**src/rtl/up_down_counter_pkg.sv**
```systemverilog
// Shared defaults and parameter legality checks for up_down_counter.
package up_down_counter_pkg;

    localparam int unsigned DEFAULT_WIDTH    = 8;
    localparam int unsigned DEFAULT_PRESCALE = 1;

    function automatic int unsigned max_default(input int unsigned width);
        return (width >= 32) ? 32'hFFFF_FFFF : ((32'd1 << width) - 32'd1);
    endfunction

    function automatic bit width_ok(input int unsigned width);
        return (width >= 2) && (width <= 32);
    endfunction

    function automatic bit max_ok(input int unsigned width, input int unsigned max);
        return (max >= 1) && (max <= max_default(width));
    endfunction

    function automatic bit prescale_ok(input int unsigned prescale);
        return (prescale >= 1) && (prescale <= 65535);
    endfunction

endpackage

```
**src/rtl/up_down_counter_prescaler.sv**
```systemverilog
// Enable prescaler: tick on every PRESCALE-th enabled cycle; clr or rst restarts the phase.
module cnt_prescaler #(
    parameter int unsigned PRESCALE = 1
) (
    input  logic clk2,
    input  logic rst,
    input  logic en,
    input  logic clr,
    output logic tick
);

    localparam logic [15:0] LAST = 16'(PRESCALE - 1);

    logic [15:0] phase_q;
    logic [15:0] phase_d;

    assign tick = en && (phase_q == LAST);

    always_comb begin
        phase_d = phase_q;
        if (clr) begin
            phase_d = '0;
        end else if (en) begin
            phase_d = tick ? '0 : (phase_q + 16'd1);
        end
    end

    always_ff @(posedge clk2) begin
        if (rst) begin
            phase_q <= '0;
        end else begin
            phase_q <= phase_d;
        end
    end

endmodule

```
**src/rtl/up_down_counter.sv**
```systemverilog
// Prescaled up/down counter with load and terminal-count pulse.
// Define UP_DOWN_COUNTER_SAT_EN to saturate at the boundaries instead of wrapping.
module up_down_counter
    import up_down_counter_pkg::*;
#(
    parameter int unsigned WIDTH    = DEFAULT_WIDTH,
    parameter int unsigned MAX      = max_default(WIDTH),
    parameter int unsigned PRESCALE = DEFAULT_PRESCALE
) (
    input  logic             clk2,
    input  logic             rst,
    input  logic             en,
    input  logic             up,
    input  logic             load,
    input  logic [WIDTH-1:0] load_val,
    output logic [WIDTH-1:0] count,
    output logic             tc
);

    if (!width_ok(WIDTH) || !max_ok(WIDTH, MAX) || !prescale_ok(PRESCALE)) begin : g_bad_params
        $error("up_down_counter: illegal WIDTH/MAX/PRESCALE combination");
    end

    localparam logic [WIDTH-1:0] MAX_V = MAX[WIDTH-1:0];
    localparam logic [WIDTH-1:0] ONE   = {{(WIDTH-1){1'b0}}, 1'b1};

    logic [WIDTH-1:0] count_q;
    logic [WIDTH-1:0] count_d;
    logic             tc_q;
    logic             tc_d;
    logic             tick;

    cnt_prescaler #(
        .PRESCALE (PRESCALE)
    ) u_prescaler (
        .clk2 (clk2),
        .rst  (rst),
        .en   (en),
        .clr  (load),
        .tick (tick)
    );

    // Load wins over a coincident tick and never raises tc.
    always_comb begin
        count_d = count_q;
        tc_d    = 1'b0;
        if (load) begin
            count_d = (load_val > MAX_V) ? MAX_V : load_val;
        end else if (tick) begin
            if (up) begin
                if (count_q == MAX_V) begin
                    tc_d = 1'b1;
`ifdef UP_DOWN_COUNTER_SAT_EN
                    count_d = count_q;
`else
                    count_d = '0;
`endif
                end else begin
                    count_d = count_q + ONE;
                end
            end else begin
                if (count_q == '0) begin
                    tc_d = 1'b1;
`ifdef UP_DOWN_COUNTER_SAT_EN
                    count_d = count_q;
`else
                    count_d = MAX_V;
`endif
                end else begin
                    count_d = count_q - ONE;
                end
            end
        end
    end

    always_ff @(posedge clk2) begin
        if (rst) begin
            count_q <= '0;
            tc_q    <= 1'b0;
        end else begin
            count_q <= count_d;
            tc_q    <= tc_d;
        end
    end

    assign count = count_q;
    assign tc    = tc_q;

endmodule

```
**config.mk**
```make
export PLATFORM = asap7
export DESIGN_NAME = up_down_counter
export DESIGN_NICKNAME = d
export VERILOG_FILES = /design/src/rtl/up_down_counter_pkg.sv /design/src/rtl/up_down_counter_prescaler.sv /design/src/rtl/up_down_counter.sv
export SDC_FILE = /design/constraint.sdc
export NUM_CORES = 1
export LEC_CHECK = 0
export BUFFER_PORTS_ARGS = -buffer_cell BUFx4_ASAP7_75t_R
export CAP_MARGIN = 20
export CORE_MARGIN = 1
export CORE_UTILIZATION = 45
export CORNER = BC
export DETAILED_ROUTE_END_ITERATION = 7
export GPL_TIMING_DRIVEN = 0
export PLACE_DENSITY = 0.66
export SLEW_MARGIN = 20
export SYNTH_ARGS = -nofsm -noshare
export SYNTH_HDL_FRONTEND = slang
export SYNTH_SLANG_ARGS = --single-unit
```
**constraint.sdc**
```tcl
# times in ps, capacitances in fF
create_clock -name clk2 -period 550 [get_ports clk2]
set_input_delay 55 -clock clk2 [delete_from_list [all_inputs] [get_ports clk2]]
set_output_delay 55 -clock clk2 [all_outputs]
set_load 1 [all_outputs]
```
# == Yosys cells after proc, flatten, opt, wreduce, memory -nomap -nowiden ==
# Index checks and enable logic that the tools add are counted.
# totals
reg_bits,25
inputBits,13
out_inout_bits,9
word_cells,23
# classes
add_sub_neg,3
n_eq_ne,1
n_mux,9
bitwise_logic,1
n_reduce_logical,6
# ops
cell,n
two-way mux 8 bit,5
adder 16 x 1 -> 16 bit (second input constant),1
logical NOT 16 bit,1
two-way mux 16 bit,1
adder 8 x 1 -> 8 bit (second input constant),1
== test 8 bit (second input constant),1
logical NOT 8 bit,1
subtractor 8 x 1 -> 8 bit (second input constant),1
two-way mux 1 bit,3
OR reduction 3 bit,1
nonzero test 2 bit,1
OR reduction 2 bit,1
logical AND 1 bit,1
NOT 1 bit,1

# == Longest topological paths before layout ==
# Gate-level depths: netlist (run 1).
# logic_depth
ltp_word,5
ltp_mapped,6

# == By module ==
# Synthesis (run 1) repeated with hierarchy kept, for this count alone.
# hier_totals
cells_unflattened,176
area_unflattened_um2,21.870
# by_module_without_submodules
module,n_inst,cells_per_inst,area_each_um2,seq_area_each_um2
cnt_prescaler,1,88,11.897,4.666
up_down_counter,1,88,9.973,2.624

# == Worst setup path before layout (run 1) ==
# No wires, ideal clock.
# synth_timing
kind,register to register
from,register u_prescaler.phase_q[2]
to,register u_prescaler.phase_q[10]
setup_time_ps,14.9
arrival_ps,194.8
slack_ps,340.3
path_stages_with_launch,7
n_path_buf,1
synth_period_minus_slack_ps,209.7
cell_sequence,DFFHQNx1 -> OR3x1 -> OR4x1 -> BUFx6f -> OR5x1 -> XOR2x2 -> AND2x4
# synth_between
elab_chain_cells,3
word_cells_on_any_way,4
# synth_rtl
element,line,source
start: declaration,up_down_counter_prescaler.sv:14,logic [15:0] phase_q;
start signal: assignment,up_down_counter_prescaler.sv:32,phase_q <= phase_d;
"parallel branches: the longest is 2 deep, another holds adder 16 x 1 -> 16 bit",--,
two-way mux 16 bit *,up_down_counter_prescaler.sv:24,phase_d = tick ? '0 : (phase_q + 16'd1);
# Mark *: on every way between the ends.
# A chain may end at the register's enable or synchronous reset.

# == Final worst setup path (run 1) ==
# Ends and elaborated chain as after synthesis.

==> results.md, run 1 <==
- The flow ran to the end, and the final reports show no timing, DRC or antenna violations.
- In this run the cell area of the synthesized design comes to roughly 21 um^2.
- The post-route minimum period is roughly 220 ps.
- The number of slew-limit violations in the final report was 0.
- The synthesis-to-finish area growth is 19.42%.
- The kind of end point of the critical path is a register.
- TritonCTS built the clock tree.
- The initial utilization of the core area, before any placement, comes to 0.4624.
- The via count is between 1500 and 2000.
- The number of setup buffers added after CTS is 0.
- For this run, the number of standard cells in the final layout without fillers is 240.
- Across all hold checks on the routed design, the worst slack comes to between 30 and 40 ps.
- The cell area after layout is 25.56 um^2.
- The clock tree root buffer cell is BUFx2_ASAP7_75t_R.
- The origin of the critical flop-to-flop path is u_prescaler.phase_q[2].
- The number of buffers created by CTS is 3.
- The share of the clock period used by the worst path is 0.3955.
- The remaining antenna violation count after routing is 0.
- Once detailed placement completed, the half-perimeter wirelength came to 303.6 um.
- The overall routing resource usage is 0.06499.
- The largest vdd supply drop is approximately 1.6 mV.
- The total of flip-flops plus latches after synthesis is 25.
- The die is between 8 and 9 um tall.
- The number of cells on the worst reg-to-reg path is 6.
- At the pin with the least slew margin, the transition time is 48.80 ps.
- The largest net degree at the start of global routing is 16.
- The M3 wire length is roughly 180 um.
- The share of synthesized area in the top cell type comes to 0.3406.
- The count of cells resized by post-cts repair is 0.
- In the post-route analysis, the smallest setup slack over all paths is approximately 330 ps.
- The average footprint of a synthesized cell is around 0.13 um^2.
- The number of input and output port buffers inserted is 20.
- The number of warning messages in the yosys log is 1.
- Of the cells placed in the final design, the portion with a size suffix greater than 1 is 0.3737.
- For this design the ratio of total power to cell area is between 6000 and 7000 nW/um^2.
- The normalized max-slew margin is 0.8475.
- The M4 layer wire length in the routed design is 26 um.
- The total grt overflow is 0.
- For this design the static power due to leakage is 16.89 nW.
- In this run, placement finished with an instance count of between 200 and 250.
- In the layout the commonest cells are DFFHQNx1_ASAP7_75t_R (25), BUFx4_ASAP7_75t_R (20), AND3x1_ASAP7_75t_R (19).
- Summing all placed instances gives a cell area of approximately 25 um^2.
- Adding up every negative setup slack in the final design gives 0 ps.
- The total power of the final layout is between 0.15 and 0.2 mW.
- Measured on the finished design, the core utilization comes to 0.5521.
- The placeable core area is roughly 46 um^2.
- Before antenna repair, the detailed router went through 3 iterations.
- Timing would allow up to about 4.6 GHz.
- Routability-driven placement finished with a final weighted congestion of 0.5010.
- The first routing iteration left 27 violations.
- The most common cell after layout, fill and taps aside is DFFHQNx1_ASAP7_75t_R.
- The synthesized instance count is between 150 and 200.
- In this run the worst hold path is classified as input port to register.
- The count of max-cap constraint violations is 0.
- The number of primary I/O pins is 22.
- The top routing layer in use is M5.
- The worst register-to-register path ends at u_prescaler.phase_q[10].
- The clock latency on the worst-skew pair is 38 ps.
- The critical path is of the register to register type.
- The total count of hold-check failures in the final report was 0.
- In the routed design, unresolved DRC markers number 0.
- The routed wire length is 391 um.
- Of all cell types, the one taking the most synthesized area is DFFHQNx1_ASAP7_75t_R.
- Setup repair after global routing left no endpoint under its margin.
- The post-placement worst setup slack is 321.2 ps.
- The slack of the worst reg-to-reg path is about 330 ps.
- By area the synthesized netlist is led by DFFHQNx1_ASAP7_75t_R (34%), AND3x1_ASAP7_75t_R (7.8%), AND4x1_ASAP7_75t_R (6.2%).
- Across the routed clock network, the largest skew measured is about 3.7 ps.
- 0 antenna diodes ended up in the layout.
- The post-route M2 wirelength is approximately 170 um.
- The arrival time at the worst endpoint is 252 ps.
- Clock-pin slew was measured on the worst setup and hold paths at roughly 35 ps.
- The number of nets in the synthesized netlist is 179.
- After detailed routing, the number of vias per cell comes to 6.583.
- The total number of H-tree levels is 1.
- The routed wirelength normalized by instance count is between 1.5 and 2 um.
- The required time reported for the critical path endpoint is about 580 ps.
- The first global-routing pass estimated a little under 700 um of wire.
- The netlist uses 31 different library cells.
- The most critical setup path has its startpoint at u_prescaler.phase_q[2].
- The number of core rows is 25.
- In this run the deepest clock path goes through 2 buffers.
- The type of origin of the critical path is a register.
- The die outline width is around 9 um.
- The critical path endpoint is u_prescaler.phase_q[10].
- In the final design database the tool counted 204 nets.
- For this design, the CTS-stage hold fixing added 0 buffers.
- Of the synthesized area, sequential elements account for 0.3406.
- The top fanout value on the critical path is 10.
- The number of global-route vias before repair came to about 1600.
- The area enclosed by the die boundary is slightly below 80 um^2.
- The final count of negative-setup-slack endpoints is 0.
- The layout has about 250 filler cells.
- The tree built by TritonCTS fans out to 25 sinks.
==> routing by layer <==
layer | track usage | vias up
M1 | - | 646
M3 | 0.1273 | 71
M6 | 0 | 0
M5 | 0.01938 | 0
M4 | 0.01903 | 22
M2 | 0.1497 | 841
M7 | 0 | -
==> final cells by class <==
cell class	count	area, um^2	share of cell area
inverter	13	0.5686	0.02225
multi-input combinational	118	12.71	0.4974
tap	50	1.458	0.05705
buffer	10	0.8311	0.03252
sequential	25	7.290	0.2852
timing repair buffer	20	2.041	0.07986
clock buffer	4	0.6561	0.02567
==> registers in the layout, indices dropped and copies added, names as in the netlist <==
signal,cells
count,8
tc,1
u_prescaler.phase_q,16
==> worst max-delay path, cell delays in order, from the launching register on <==
cell and delay [ps]:
DFFHQNx1_ASAP7_75t_R 54, OR3x1_ASAP7_75t_R 26, OR4x1_ASAP7_75t_R 29, BUFx6f_ASAP7_75t_R 17, OR5x1_ASAP7_75t_R 42, XOR2x2_ASAP7_75t_R 29, AND2x4_ASAP7_75t_R 13
==> where the power goes <==
group | switching, mW | internal, mW
sequential | 0.00245 | 0.0709
clock | 0.0230 | 0.0318
combinational | 0.0135 | 0.0187
==> cells by family (layout without fill, tap and decap cells) <==
family	count (synthesis)	after routing	share of synthesized area
flip-flops	25	25	0.3406
AND/OR/NAND/NOR	80	80	0.3638
XOR/XNOR	14	14	0.1049
buffers and inverters	23	47	0.06540
AO/OA/AOI/OAI	24	24	0.1253
==> worst min path at each step <==
stage                                        from                      end  depth (start not counted)
after global routing                  load_val[6]                 count[6]                          2
after floorplan           u_prescaler.phase_q[14]  u_prescaler.phase_q[14]                          2
after CTS                             load_val[6]                 count[6]                          2
after global placement    u_prescaler.phase_q[14]  u_prescaler.phase_q[14]                          2
final                                 load_val[6]                 count[6]                          2
after detailed placement  u_prescaler.phase_q[14]  u_prescaler.phase_q[14]                          2
==> Yosys cell counts (all sizes together) <==
cell type,number
AND2,8
OAI21,7
NAND3,1
OR5,4
AND3,20
AO32,1
NAND2,7
INV,13
NOR2,4
XNOR2,7
XOR2,7
DFFHQN,25
OR4,6
AND4,14
BUF,10
NOR3,1
OR2,3
AOI211,2
OA21,4
OR3,9
AO21,6
OA211,4
AND5,3
(Power assumes the default switching activity.)
==> inputs of run 2 (changes only) <==
--- a/config.mk
+++ b/config.mk
@@ -12,7 +12,7 @@
 export CORNER = BC
 export DETAILED_ROUTE_END_ITERATION = 7
 export GPL_TIMING_DRIVEN = 0
-export PLACE_DENSITY = 0.66
+export PLACE_DENSITY = 0.69
 export SLEW_MARGIN = 20
 export SYNTH_ARGS = -nofsm -noshare
 export SYNTH_HDL_FRONTEND = slang
==> constraint.sdc (replaced) <==
# times in ps, capacitances in fF
create_clock -name clk2 -period 180 [get_ports clk2]
set_input_delay 18 -clock clk2 [delete_from_list [all_inputs] [get_ports clk2]]
set_output_delay 18 -clock clk2 [all_outputs]
set_load 1 [all_outputs]
==> run 2 against run 1 <==
  * Clock skew rose by 2.4 ps
  * Combinational power rose to 3.3 times the previous value
  * The run now ends with negative setup slack unresolved
  * Global-route usage rose by 0.53 points
  * Largest cell class unchanged
  * Power rose to 2.7 times the previous value
  * Critical path type unchanged
  * Via count rose by 11%
  * Register-to-register slack got worse by 350 ps
==> results.md, run 2 (synthesized netlist as in run 1, its figures left out) <==
- The M3 wire length is 219 um (+19%).
- The required time reported for the critical path endpoint is 211 ps (-373 ps).
- The cell count of the worst reg-to-reg path is 6 (unchanged).
- The run finished, with violations left.
- The number of flip-flops in the largest register was 16 (unchanged).
- The overall die height is 8.896 um (unchanged).
- The starting DRC count in detailed routing is 33 (+22%).
- The power per cell area is 15760 nW/um^2 (+150%).
- The M4 layer wire length in the routed design is 36 um (+38%).
- The total count of hold-check failures in the final report was 0 (unchanged).
- The buffer levels on the longest clock path is 2 (unchanged).
- The final setup skew is 6.139 ps (+2.442 ps).
- The worst-case setup margin in the final layout is -19.19 ps (-351.6 ps).
- The normalized max-slew margin is 0.8455 (-0.001958).
- The class of the tightest hold or removal check is input port to register.
- The post-route M2 wirelength was 173 um (+4.2%).
- The most common cell after layout, fill and taps aside is BUFx3_ASAP7_75t_R.
- The clock network fraction of design power came to 0.242 (-0.100).
- The share of the core filled with cells is 0.5987 (+0.04661).
- The leakage power is 20.51 nW (+21%).
- The power share of the combinational group is 0.245 (+0.045).
- The final count of negative-setup-slack endpoints is 14 (+14).
- The routed wire length is 441 um (+13%).
- The slowest cell on the critical path is DFFHQNx2_ASAP7_75t_R.
- The remaining antenna violation count after routing came to 0 (unchanged).
- The largest net degree at the start of global routing is 17 (+1).
- The share of layout cells above drive strength 1 is 0.4930 (+0.1193).
- Leaving out fill and tap cells, the most frequent cells in the layout are BUFx3_ASAP7_75t_R (26), BUFx4_ASAP7_75t_R (20), AND3x1_ASAP7_75t_R (18).
- The share of the clock period used by the worst path is 1.107 (+0.7111).
- The signal on the critical path passes through BUFx3 > AND4x2 > AND5x2 > AND4x1 > XNOR2x2 > OA21x2.
- The net switching power figure was 0.1275 mW (+230%).
- The number of input and output port buffers inserted is 20 (unchanged).
- The post-route minimum period came to 199.2 ps (-18.35 ps).
- The effective utilization at floorplan is 0.4624 (unchanged).
- The net switching share of the total power is 0.2918 (+0.04878).
- The total number of H-tree levels is 1 (unchanged).
- The endpoint with the worst hold slack is count[5].
- The slack of the worst reg-to-reg path is -19 ps (-352 ps).
- The sum of net half-perimeters after detailed placement is 310.9 um (+2.4%).
- The number of core rows was 25 (unchanged).
- The detailed-routing iteration count for the pre-antenna-repair pass is 2 (-1).
- The arrival time at the worst endpoint is 230 ps (-21 ps).
- The area enclosed by the die boundary came to 79.14 um^2 (unchanged).
- The final-stage net count is 229 (+12%).
- The number of buffers created by CTS is 3 (unchanged).
- The post-placement worst setup slack is -33.49 ps (-354.7 ps).
- The clock latency on the worst-skew pair is 42 ps (+3 ps).
- The routing usage on M4 is 0.01797 (-0.001057).
- The global-route wire length before repair is 709 um (+5.0%).
- The sequential cell fraction of total power is 0.513 (+0.055).
- The number of remaining DRC errors is 0 (unchanged).
- The layout filler cell count is 267 (+8.5%).
- The routed wirelength normalized by instance count came to 1.664 um (+2.1%).
- The number of primary I/O pins was 22 (unchanged).
- The internal portion of total power is 0.3093 mW (+150%).
- The TritonCTS clock tree is built.
- The placeable core area is 46.29 um^2 (unchanged).
- The die outline width is 8.896 um (unchanged).
- Compared with the post-synthesis result, the final layout area differs by 29.50%.
- The final standard cell count with taps included and fillers excluded is 265 (+10%).
- The total grt overflow is 0 (unchanged).
- The global routing M3 resource utilization was 0.1437 (+0.01633).
- The via count is 1746 (+11%).
- The final setup TNS is -177.6 ps (-177.6 ps).
- Setup repair after global routing could not meet its margin everywhere.
- The clock tree root buffer cell is BUFx2_ASAP7_75t_R.
- The stage delay of the slowest cell on the critical path is 48 ps (-6 ps).
- The maximum clock frequency came to 5.020 GHz (+9.2%).
- The type of origin of the critical path is a register.
- The weighted congestion at the end of routability-driven global placement is 0.4974 (-0.72%).
- The destination of the worst register-to-register timing path is count[7].
- The number of global-route vias before repair is 1608 (+2.7%).
- By startpoint and endpoint, the worst setup path is classified as register to register.
- The cell count after placement was 236 (unchanged).
- The worst-case hold slack is 1.384 ps (-33.54 ps).
- The kind of end point of the critical path is a register.
- The final reports fail on negative setup slack.
- The largest vdd supply drop came to 3.660 mV (+130%).
- The overall routing resource usage is 0.07034 (+0.005348).
- The top fanout value on the critical path is 5 (-5).
- The count of max-cap constraint violations came to 0 (unchanged).
- The clock-pin transition on the worst setup and hold timing paths was 40 ps (+6 ps).
- The number of inserted diodes is 0 (unchanged).
- The slew at the pin closest to its max-slew limit was 49.43 ps (+0.6265 ps).
- The via count normalized by instance count came to 6.589 (about the same).
- M2 is the most crowded layer.
- The number of clock sinks came to 25 (unchanged).
- The M2 usage was 0.1581 (+0.008429).
- The number of slew-limit violations in the final report is 0 (unchanged).
- The largest register by flop count is u_prescaler.phase_q.
- The hold path startpoint is rst.
- The origin of the critical flop-to-flop path is u_prescaler.phase_q[2].
- The hold path depth is 3 (+1).
run 2: cell types whose count changed in the layout (fill, tap and decap cells not counted), sizes merged:
| cell | change |
|---|---|
| INV | +1 |
| BUF | +24 |
run 2: worst max-delay path, delay by kind of cell (launching register included):
kind | cells | cell delay, ps
buf+inv | 1 | 18
compound gates | 1 | 14
flops | 1 | 48
simple gates | 3 | 86
xor+xnor | 1 | 21
run 2: cell type report:
class	instances	area (um^2)	area share
Sequential cell	25	7.407	0.2672
Timing Repair Buffer	46	4.301	0.1552
Clock buffer	3	0.2187	0.007891
Clock inverter	1	0.1166	0.004208
Multi-Input combinational cell	118	12.90	0.4655
Buffer	9	0.7436	0.02683
Inverter	13	0.5686	0.02052
Tap cell	50	1.458	0.05260
run 2: worst max-delay path by stage:
stage                                    to                    from  cells past startpoint
global placement    u_prescaler.phase_q[10]  u_prescaler.phase_q[2]                      6
floorplan           u_prescaler.phase_q[10]  u_prescaler.phase_q[2]                      6
global route        u_prescaler.phase_q[10]  u_prescaler.phase_q[5]                      6
CTS                 u_prescaler.phase_q[10]  u_prescaler.phase_q[2]                      6
finish                             count[7]  u_prescaler.phase_q[2]                      6
detailed placement  u_prescaler.phase_q[10]  u_prescaler.phase_q[2]                      6
run 2: through the flow:
step                instance area, um^2  power (mW)
CTS                               27.28      0.4360
finish                            27.72      0.4368
global route                      27.72      0.4475
floorplan                         21.61      0.3028
global placement                  25.11      0.3293
detailed placement                25.11      0.3306
run 2: power groups by stage:
| stage | Sequential, mW | Clock (mW) | Combinational (mW) |
|---|---|---|---|
| 2_1_floorplan | 0.231 | 0 | 0.0715 |
| 3_3_place_gp | 0.232 | 0 | 0.0973 |
| 3_5_place_dp | 0.232 | 0 | 0.0984 |
| 4_1_cts | 0.223 | 0.105 | 0.107 |
| 5_1_grt | 0.225 | 0.112 | 0.111 |
| 6_report | 0.224 | 0.106 | 0.107 |
run 2: routing by layer:
layer	part of all wire	up-vias
M2	0.39	946
M3	0.50	88
M6	0	0
M7	0	-
M5	0.027	0
M1	-	696
M4	0.082	16
run 2: repair_timing:
item	CTS	global route
cloned	0	0
setup buffers	19	6
setup endpoints to repair	15	16
resized for setup	7	0
hold buffers	1	0
endpoints found under the hold margin	1	0
pin swaps	5	5
==> inputs of run 3 (changes only) <==
--- a/config.mk
+++ b/config.mk
@@ -12,7 +12,7 @@
 export CORNER = BC
 export DETAILED_ROUTE_END_ITERATION = 7
 export GPL_TIMING_DRIVEN = 0
-export PLACE_DENSITY = 0.69
+export PLACE_DENSITY_LB_ADDON = 0.05
 export SLEW_MARGIN = 20
 export SYNTH_ARGS = -nofsm -noshare
 export SYNTH_HDL_FRONTEND = slang
==> run 3 against run 2 <==
  * The run still ends with negative setup slack unresolved
  * Largest cell class unchanged
  * First-iteration DRC count down 70%
  * Cell area down 2.4%
  * Die area unchanged
  * Worst setup slack better by 3.4 ps
  * Largest power group unchanged
  * Global-route usage down 0.16 points
  * Combinational power about the same
  * Utilization down 1.4 points
==> results.md, run 3 (synthesized netlist as in run 1, its figures left out) <==
- The starting DRC count in detailed routing came to 10 (-70%).
- The sum of net half-perimeters after detailed placement is 307.3 um (-1.2%).
- The die outline width is 8.896 um (unchanged).
- The total power of the final layout is 0.4230 mW (-3.2%).
- The largest vdd supply drop is 3.147 mV (-14%).
- The worst-case setup margin in the final layout came to -15.75 ps (+3.445 ps).
- The via count normalized by instance count is 6.409 (-2.7%).
- The internal portion of total power is 0.3088 mW (-0.17%).
- The routed wirelength normalized by instance count is 1.602 um (-3.7%).
- The worst setup path is launched from a register.
- For this design, the slowest cell found on the critical path is DFFHQNx2_ASAP7_75t_R.
- The total number of H-tree levels came to 1 (unchanged).
- The buffer levels on the longest clock path is 2 (unchanged).
- The library cell used most frequently in the layout, excluding fill and tap cells, is BUFx3_ASAP7_75t_R.
- u_prescaler.phase_q holds more flip-flops than any other register.
- The routed wire length is 415 um (-5.9%).
- The origin of the critical flop-to-flop path is u_prescaler.phase_q[2].
- The power per cell area is 15630 nW/um^2 (-0.82%).
- The post-route M2 wirelength is 155 um (-10%).
- The largest net degree at the start of global routing came to 14 (-3).
- The number of global-route vias before repair is 1584 (-1.5%).
- The final count of negative-setup-slack endpoints is 13 (-1).
- The total grt overflow is 0 (unchanged).
- The net switching share of the total power came to 0.2699 (-0.02194).
- The share of the clock period used by the worst path is 1.087 (-0.01914).
- The final-stage net count is 223 (-2.6%).
- The number of core rows is 25 (unchanged).
- Compared with the post-synthesis result, the final layout area differs by 26.43%.
- The critical path goes through OR3x1 > OR4x1 > OR5x1 > XOR2x2 > AND2x4.
- The number of stages on the worst setup path came to 5 (-1).
- The top fanout value on the critical path is 5 (unchanged).
- TritonCTS built the clock tree.
- The class of the tightest hold or removal check is input port to register.
- The normalized max-slew margin was 0.8565 (+0.01101).
- The flow ran to the end, but the final reports show violations.
- The number of inserted diodes is 0 (unchanged).
- In the layout the commonest cells are BUFx3_ASAP7_75t_R (21), BUFx4_ASAP7_75t_R (20), DFFHQNx1_ASAP7_75t_R (19).
- The stage delay of the slowest cell on the critical path is 47 ps (about the same).
- The number of buffers and inverters on the critical path came to 0 (-1).
- The share of layout cells above drive strength 1 was 0.4689 (-0.02412).
- The slew at the pin closest to its max-slew limit came to 45.90 ps (-3.525 ps).
- The number of input and output port buffers inserted was 20 (unchanged).
- The overall die height is 8.896 um (unchanged).
- The clock tree root buffer cell is BUFx2_ASAP7_75t_R.
- The weighted congestion at the end of routability-driven global placement is 0.5111 (+2.8%).
- The overall routing resource usage is 0.06871 (-0.001630).
- The via count came to 1660 (-4.9%).
- The number of slew-limit violations in the final report came to 0 (unchanged).
- The global-route wire length before repair came to 688 um (-3.0%).
- The net switching power figure is 0.1142 mW (-10%).
- The power share of the combinational group is 0.249 (+0.004).
- The number of clock sinks is 25 (unchanged).
- The critical path start-end classification is register to register.
- The number of remaining DRC errors is 0 (unchanged).
- For hold timing, the worst endpoint is count[5].
- The M4 layer wire length in the routed design is 26 um (-28%).
- The destination of the worst register-to-register timing path is u_prescaler.phase_q[10].
- The number of buffers created by CTS is 3 (unchanged).
- The number of flip-flops in the largest register is 16 (unchanged).
- The leakage power is 19.31 nW (-5.9%).
- The hold path startpoint is rst.
- The required time reported for the critical path endpoint came to 210 ps (about the same).
- The checks that failed: negative setup slack.
- The hold path depth is 3 (unchanged).
- The final setup TNS is -118.1 ps (+59.56 ps).
- Setup repair after global routing could not meet its margin everywhere.
- The arrival time at the worst endpoint is 226 ps (-5 ps).
- The remaining antenna violation count after routing is 0 (unchanged).
- The detailed router used layers up to and including M5.
- The post-placement worst setup slack is -33.34 ps (+0.1437 ps).
- The post-route minimum period is 195.7 ps (-3.445 ps).
- The clock latency on the worst-skew pair is 37 ps (-4 ps).
- The sequential cell fraction of total power is 0.528 (+0.015).
- The cell class contributing the biggest share of worst-path delay is simple AND/OR/NAND/NOR gates.
- STA classifies the critical path endpoint as a register.
- The total count of hold-check failures in the final report came to 0 (unchanged).
- The cell count of the worst reg-to-reg path is 5 (-1).
- The clock network fraction of design power is 0.223 (-0.019).
- The detailed-routing iteration count for the pre-antenna-repair pass is 2 (unchanged).
- The slack of the worst reg-to-reg path is -16 ps (+3 ps).
- The placeable core area is 46.29 um^2 (unchanged).
- The number of primary I/O pins is 22 (unchanged).
- The clock-pin transition on the worst setup and hold timing paths is 32 ps (-9 ps).
- The final setup skew came to 3.125 ps (-3.014 ps).
- The effective utilization at floorplan is 0.4624 (unchanged).
- The M3 wire length was 214 um (-2.3%).
- The area enclosed by the die boundary was 79.14 um^2 (unchanged).
- The maximum clock frequency is 5.109 GHz (+1.8%).
- The count of max-cap constraint violations is 0 (unchanged).
==> run 3: cell count changes in the layout (fill, tap and decap cells not counted), sizes merged <==
cell,delta
BUF,-5
INV,-1
==> run 3: repair_timing <==
action | CTS | global route
hold buffers | 1 | 0
hold endpoints to repair | 1 | 0
endpoints found under the setup margin | 14 | 15
pin swaps | 5 | 9
resized for setup | 4 | 1
setup buffers | 11 | 8
==> run 3: metal layers <==
metal | GRT usage | vias up
M1 | - | 684
M2 | 0.1359 | 887
M3 | 0.1502 | 66
M4 | 0.01691 | 23
M5 | 0.02879 | 0
M6 | 0 | 0
M7 | 0 | -
==> run 3: worst max path at each step <==
stage                                         end                   start
final                     u_prescaler.phase_q[10]  u_prescaler.phase_q[2]
after global routing      u_prescaler.phase_q[10]  u_prescaler.phase_q[5]
after CTS                 u_prescaler.phase_q[10]  u_prescaler.phase_q[5]
after detailed placement  u_prescaler.phase_q[10]  u_prescaler.phase_q[2]
after global placement    u_prescaler.phase_q[10]  u_prescaler.phase_q[2]
after floorplan           u_prescaler.phase_q[10]  u_prescaler.phase_q[2]
==> run 3: power by group through the flow <==
stage | Combinational, mW | Clock, mW | Sequential, mW
2_1_floorplan | 0.0715 | 0 | 0.231
3_3_place_gp | 0.0974 | 0 | 0.232
3_5_place_dp | 0.0982 | 0 | 0.232
4_1_cts | 0.104 | 0.0959 | 0.224
5_1_grt | 0.110 | 0.100 | 0.224
6_report | 0.105 | 0.0941 | 0.223
==> run 3: worst min-delay path, delay by kind of cell <==
kind	cells	cell delay, ps
buffers and inverters	1	17
AND/OR/NAND/NOR	2	22
==> run 3: final cells by class <==
type | count | area, um^2
Buffer | 9 | 0.6853
Clock buffer | 4 | 0.2916
Fill cell | 269 | 19.23
Inverter | 13 | 0.5686
Multi-Input combinational cell | 118 | 12.90
Sequential cell | 25 | 7.377
Tap cell | 50 | 1.458
Timing Repair Buffer | 40 | 3.776
==> run 3: per-stage QoR <==
step                utilization  area [um^2]  std cells  hold WS (ps)
global route             0.5846        27.06        259         3.909
CTS                      0.5723        26.49        252         4.882
finish                   0.5846        27.06        259         5.622
floorplan                     -        21.61        166         23.20
detailed placement       0.5424        25.11        236         40.80
global placement         0.5424        25.11        236         40.64
